==> src/rtl/cpu_cmd_driver.sv <==
// cpu_cmd_driver: queues host control words, applies each to the CPU, and returns the captured output and flags
module cpu_cmd_driver #(
    parameter int         CMD_DEPTH = 4,
    parameter logic [5:0] IDLE_CTRL = 6'h00
) (
    input  logic        clk_i,
    input  logic        rst_i,
    input  logic        cmd_valid_i,
    output logic        cmd_ready_o,
    input  logic [5:0]  cmd_ctrl_i,
    input  logic [3:0]  cmd_wait_i,
    output logic [7:0]  ctrl_o,
    input  logic [7:0]  cpu_out_i,
    input  logic [3:0]  cpu_flags_i,
    output logic        rsp_valid_o,
    input  logic        rsp_ready_i,
    output logic [11:0] rsp_data_o,
    output logic        busy_o,
    output logic [7:0]  rsp_count_o
);
    localparam int AW = $clog2(CMD_DEPTH);
    typedef enum logic [1:0] {IDLE, SETTLE, RESPOND} state_t;
    state_t state, state_nx;
    logic [9:0] mem [CMD_DEPTH];
    logic [AW-1:0] wr_ptr, rd_ptr;
    logic [AW:0] count;
    logic [3:0] cnt;
    logic push, pop, capture, done;
    assign cmd_ready_o = count != (AW+1)'(CMD_DEPTH);
    assign push = cmd_valid_i && cmd_ready_o;
    assign pop = state == IDLE && count != '0;
    assign capture = state == SETTLE && cnt == '0;
    assign done = state == RESPOND && rsp_ready_i;
    assign busy_o = state != IDLE || count != '0;
    always_comb begin
        state_nx = state;
        state_nx = pop ? SETTLE : capture ? RESPOND : done ? IDLE : state;
    end
    always_ff @(posedge clk_i) begin
        if (rst_i) state <= IDLE;
        else state <= state_nx;
    end
    always_ff @(posedge clk_i) begin
        if (push) mem[wr_ptr] <= {cmd_wait_i, cmd_ctrl_i};
    end
    always_ff @(posedge clk_i) begin
        if (rst_i) begin
            wr_ptr      <= '0;
            rd_ptr      <= '0;
            count       <= '0;
            cnt         <= '0;
            ctrl_o      <= {2'b00, IDLE_CTRL};
            rsp_valid_o <= 1'b0;
            rsp_data_o  <= '0;
            rsp_count_o <= '0;
        end else begin
            if (push) wr_ptr <= wr_ptr + 1'b1;
            if (pop) begin
                rd_ptr <= rd_ptr + 1'b1;
                ctrl_o <= {2'b00, mem[rd_ptr][5:0]};
                cnt    <= mem[rd_ptr][9:6];
            end
            if (state == SETTLE && cnt != '0) cnt <= cnt - 1'b1;
            if (capture) begin
                rsp_data_o  <= {cpu_flags_i, cpu_out_i};
                rsp_valid_o <= 1'b1;
                ctrl_o      <= {2'b00, IDLE_CTRL};
            end
            if (done) begin
                rsp_valid_o <= 1'b0;
                rsp_count_o <= rsp_count_o + 1'b1;
            end
            count <= count + (AW+1)'(push) - (AW+1)'(pop);
        end
    end
endmodule

==> config.mk <==
export PLATFORM = asap7
export DESIGN_NAME = cpu_cmd_driver
export DESIGN_NICKNAME = d
export VERILOG_FILES = /design/src/rtl/cpu_cmd_driver.sv
export SDC_FILE = /design/constraint.sdc
export NUM_CORES = 1
export LEC_CHECK = 0
export ABC_AREA = 1
export BUFFER_PORTS_ARGS = -buffer_cell BUFx2_ASAP7_75t_R
export CAP_MARGIN = 30
export CELL_PAD_IN_SITES_DETAIL_PLACEMENT = 0
export CELL_PAD_IN_SITES_GLOBAL_PLACEMENT = 2
export CORE_UTILIZATION = 36
export CORNER = TC
export CTS_BUF_LIST = BUFx4_ASAP7_75t_R BUFx8_ASAP7_75t_R
export CTS_CLUSTER_DIAMETER = 40
export DETAILED_ROUTE_END_ITERATION = 12
export PLACE_DENSITY = 0.86
export SLEW_MARGIN = 0
export SYNTH_ARGS = -nofsm -noshare
export SYNTH_HDL_FRONTEND = slang
export SYNTH_SLANG_ARGS = --single-unit
==> constraint.sdc <==
# times in ps, capacitances in fF
create_clock -name clk_i -period 290 [get_ports clk_i]
set_input_delay 58 -clock clk_i [delete_from_list [all_inputs] [get_ports clk_i]]
set_output_delay 58 -clock clk_i [all_outputs]
set_load 3 [all_outputs]
### After elaboration in Yosys (flattened, before gate mapping)

Memory sizes are Yosys's and may differ from the RTL's. A register that Yosys moved wholly into a read port is not among the register bits.
Index checks and enable logic that the tools add are counted.

* bits in registers: 40
* bits in writable memories: 40
* input bits: 26
* output and inout bits: 31
* logic and storage cells: 46
* memories kept: 1

Memory list
* mem: words 4, bits a word 10, rd ports 1, clocked after memory_dff 1, write ports 1, RTL line 24 `logic [9:0] mem [CMD_DEPTH];`

* $add $sub $neg: 6
* equality and inequality tests: 3
* multiplexer cells: 9
* reductions and logical operators: 17

Operators with widths (count)
* $add A8 B1 Y8 const B: 1
* $mux W2: 4
* $mux W4: 2
* $reduce_bool A2 Y1: 3
* $reduce_bool A3 Y1: 2
* $reduce_or A2 Y1: 3
* $logic_and A1 B1 Y1: 5
* $add A2 B1 Y2 const B: 2
* $logic_not A4 Y1: 1
* $reduce_bool A4 Y1: 1
* $sub A4 B1 Y4 const B: 1
* $add A3 B1 Y3: 1
* $mux W1: 3
* $ne A3 B3 Y1 const B: 1
* $sub A3 B1 Y3: 1
* $eq A2 B1 Y1 const B: 1
* $eq A2 B2 Y1 const B: 1
* $logic_not A2 Y1: 1
* $logic_or A1 B1 Y1: 1

### Depth between registers and ports, before layout

* depth after elaboration: 5
* mapped depth: 9
* gate-level depth less buffers: 8

### Worst setup path after synthesis

Ideal clock, no wire load.

* kind: reg2reg
* start point: reg count[0]
* end point: reg count[2]
* arrival: 258.2 ps
* data required time: 269.6 ps
* path slack: 11.5 ps
* stages on the path, launching flop included: 9
* buffers on the path: 0
* clock period less this slack: 278.5 ps
* cell sequence: DFFHQNx1 > AND2x4 > NAND2x2 > NAND2x2 > XOR2x2 > NOR2x1 > FAx1 > XOR2x2 > NOR2x1

* cells in the longest elaborated chain, start to end: 4
* elaborated cells between the ends (all ways): 6
* classes of those cells: 2 x add/sub; 1 x eq/ne; 3 x reduce/logical

RTL lines
* start, declared: RTL line 26 `logic [AW:0] count;`
* start signal, assigned: RTL line 73 `count <= count + (AW+1)'(push) - (AW+1)'(pop);`
* $ne A3 B3 Y1: RTL line 29 `assign cmd_ready_o = count != (AW+1)'(CMD_DEPTH);`
* net cmd_ready_o: RTL line 9 `output logic cmd_ready_o,`
* $logic_and A1 B1 Y1: RTL line 30 `assign push = cmd_valid_i && cmd_ready_o;`
* $add A3 B1 Y3: RTL line 73
* $sub A3 B1 Y3: RTL line 73

The timed path passes the listed nets, and every way through them passes these cells.
A chain may end at the register's enable or synchronous reset.

### Final worst setup path

* start point: reg count[0]
* end point: out busy_o

* cells in the longest elaborated chain, start to end: 2

RTL lines
* $reduce_bool A3 Y1: RTL line 34 `assign busy_o = state != IDLE || count != '0;`
* $logic_or A1 B1 Y1: RTL line 34
* end, declared: RTL line 18 `output logic busy_o,`

Every way passes these cells.

==> metrics.txt <==
Nets 528; Slew headroom 65.3%; skew final 4.42 ps; Mapped Avg Cell Area roughly 0.13 um^2; total gr overflow 0; DR vias 3465; setup bufs post-CTS 0; final-layout fill cell count between 700 and 800; Buffers on Ports 54; Via density 5.81; Worst setup SP type register; setup ws final 11.4 ps; Post-Syn Area 55.9 um^2; fin crit period ~280 ps; antenna-violating nets left 0; period utilisation layout 96.1%; CP Data Required Time ~230 ps; fin cells between 500 and 600; Iteration-0 DRC Markers 82; HP Class primary input to register; Max VDD drop between 4000 and 5000 uV; final hold viol count 0; DIE WIDTH 14.5 um; H-tree Lvls 3; vias in the first global route between 3000 and 4000; Worst-Margin Slew between 100 and 150 ps; post-synthesis sequential area ratio 42.8%; Inst Count DP 577; Pwr Density 25300 mW/mm^2; total track usage 5.91%; leak pwr 53.1 nW; clock latency on the worst-skew pair 65 ps; drt first pass iters 3; Diodes inserted 0; Die ar. 209 um^2; Sink Count 82; global-route wire length before repair 1590 um; number of remaining DRC errors 0; post-route setup TNS 0 ps; hold buffers post-CTS 0; Final Util a little over two fifths; crit path capture type output port; Synth warnings 1; WL per Instance between 1.5 and 2 um; cts bufs inserted 9; Post-Syn Instances 439; Row Count 45; Yosys reg bits approximately 80; Max-Cap Viols 0; synthesis-to-layout area growth 14.2%; share of cells above drive strength 1 26.5%; initial core utilization 37.0%; Yosys cell types 31; Max Fanout on Critical Path 4; clock root buffer BUFx4; io pins 57; critical path type register to output port; Placer Congestion 0.525; status finished, final reports clean; clk buf depth 2; final WL about 950 um; Setup WS pre-CTS around 32 ps; # setup viols final 0; CTS tree built; largest net degree at the start of global routing 22; total power 1.62 mW; DPL Wire Length around 690 um; clk slew on worst S/H paths roughly 26 ps; Max Freq approximately 3.6 GHz; core area 151 um^2; post_cts resized 0; die height 14.5 um; Max Slew Vio Count 0; CP arrival ~220 ps
cells in the mapped netlist (all sizes together):
master | count | area, um^2
TIELO | 1 | 0.0437
INV | 77 | 3.41
BUF | 22 | 2.16
XOR2 | 2 | 0.321
DFFHQN | 82 | 23.9
OR2 | 2 | 0.175
OR4 | 1 | 0.102
FA | 1 | 0.204
OR3 | 3 | 0.262
NOR3 | 1 | 0.160
NAND2 | 69 | 6.27
NAND3 | 2 | 0.321
OAI22 | 2 | 0.292
AOI22 | 1 | 0.146
OAI21 | 52 | 6.07
OA211 | 1 | 0.117
NOR2 | 25 | 2.36
XNOR2 | 1 | 0.160
AND2 | 5 | 0.496
OA21 | 26 | 2.65
AOI21 | 26 | 3.03
AO21 | 26 | 2.27
AND3 | 11 | 0.962
per-stage QoR:
step / hold slack, ps / area [um^2]
3_5_place_dp: 51.8 / 61.7
3_3_place_gp: 51.1 / 61.7
4_1_cts: 11.4 / 63.6
5_1_grt: 8.88 / 63.8
2_1_floorplan: 49.6 / 55.9
6_report: 14.3 / 63.8
sequential cells by signal, summed over array words and instances (netlist names), named ones only:
signal,flops
mem,40
rsp_data_o,12
rsp_count_o,8
ctrl_o,6
cnt,4
count,3
rd_ptr,2
state,2
wr_ptr,2
rsp_valid_o,1
kinds of logic (layout without fill, tap and decap cells):
group / Yosys count / in the layout / synth area share (%)
xor+xnor: 3 / 3 / 0.861
compound gates: 134 / 134 / 26.1
flops: 82 / 82 / 42.8
other cells: 1 / 2 / 0.0782
buf+inv: 99 / 165 / 9.96
simple gates: 119 / 119 / 19.9
fa+ha+maj: 1 / 1 / 0.365
critical path: stages, from the launching register on:
cell and delay, ps:
DFFHQNx1 58, BUFx3 25, INVx1 9, OR4x1 37, BUFx2 25
where the power goes:
group,leakage [nW],internal [mW],switching [mW]
combinational,32.5,0.308,0.420
clock,2.05,0.0875,0.121
sequential,18.5,0.594,0.0842
total,53.1,0.990,0.626
routing by layer:
layer	vias up	GRT usage, %	wire length (um)
M1	1497	-	-
M2	1839	14.0	434
M7	-	0	0
M5	0	1.63	21
M4	27	2.55	61
M6	0	0	0
M3	102	10.8	430
final cells by class:
class	count	area, um^2	area share [%]
inverters	77	3.41	5.34
repair buffers	72	5.51	8.63
tie cells	2	0.0875	0.137
multi-input cells	257	26.4	41.3
well taps	90	2.62	4.11
flip-flops and latches	82	23.9	37.5
clock inverters	5	0.642	1.01
clock buffers	11	1.27	1.99
cell usage in the layout, fill, tap and decap left out, drive strengths merged:
cell and count:
AO21 26, NOR2 25, AOI21 26, XOR2 2, INV 81, AND2 5, NAND2 69, OR4 1
AOI22 1, OA21 26, OR2 2, BUF 83, NOR3 1, OAI22 2, OAI21 52, XNOR2 1
DFFHQN 82, AND3 11, OR3 3, TIELO 2, FA 1, NAND3 2, OA211 1, CKINVDC 1
worst paths after layout:
path	from	to	slack, ps	depth (start not counted)
min reg2reg	mem[0][7]	mem[0][7]	51	1
max reg2reg	count[0]	mem[2][6]	17	9
min	cpu_out_i[4]	rsp_data_o[4]	14	2
max	count[0]	busy_o	11	4
Note: power is estimated with default switching activity, not from simulation.
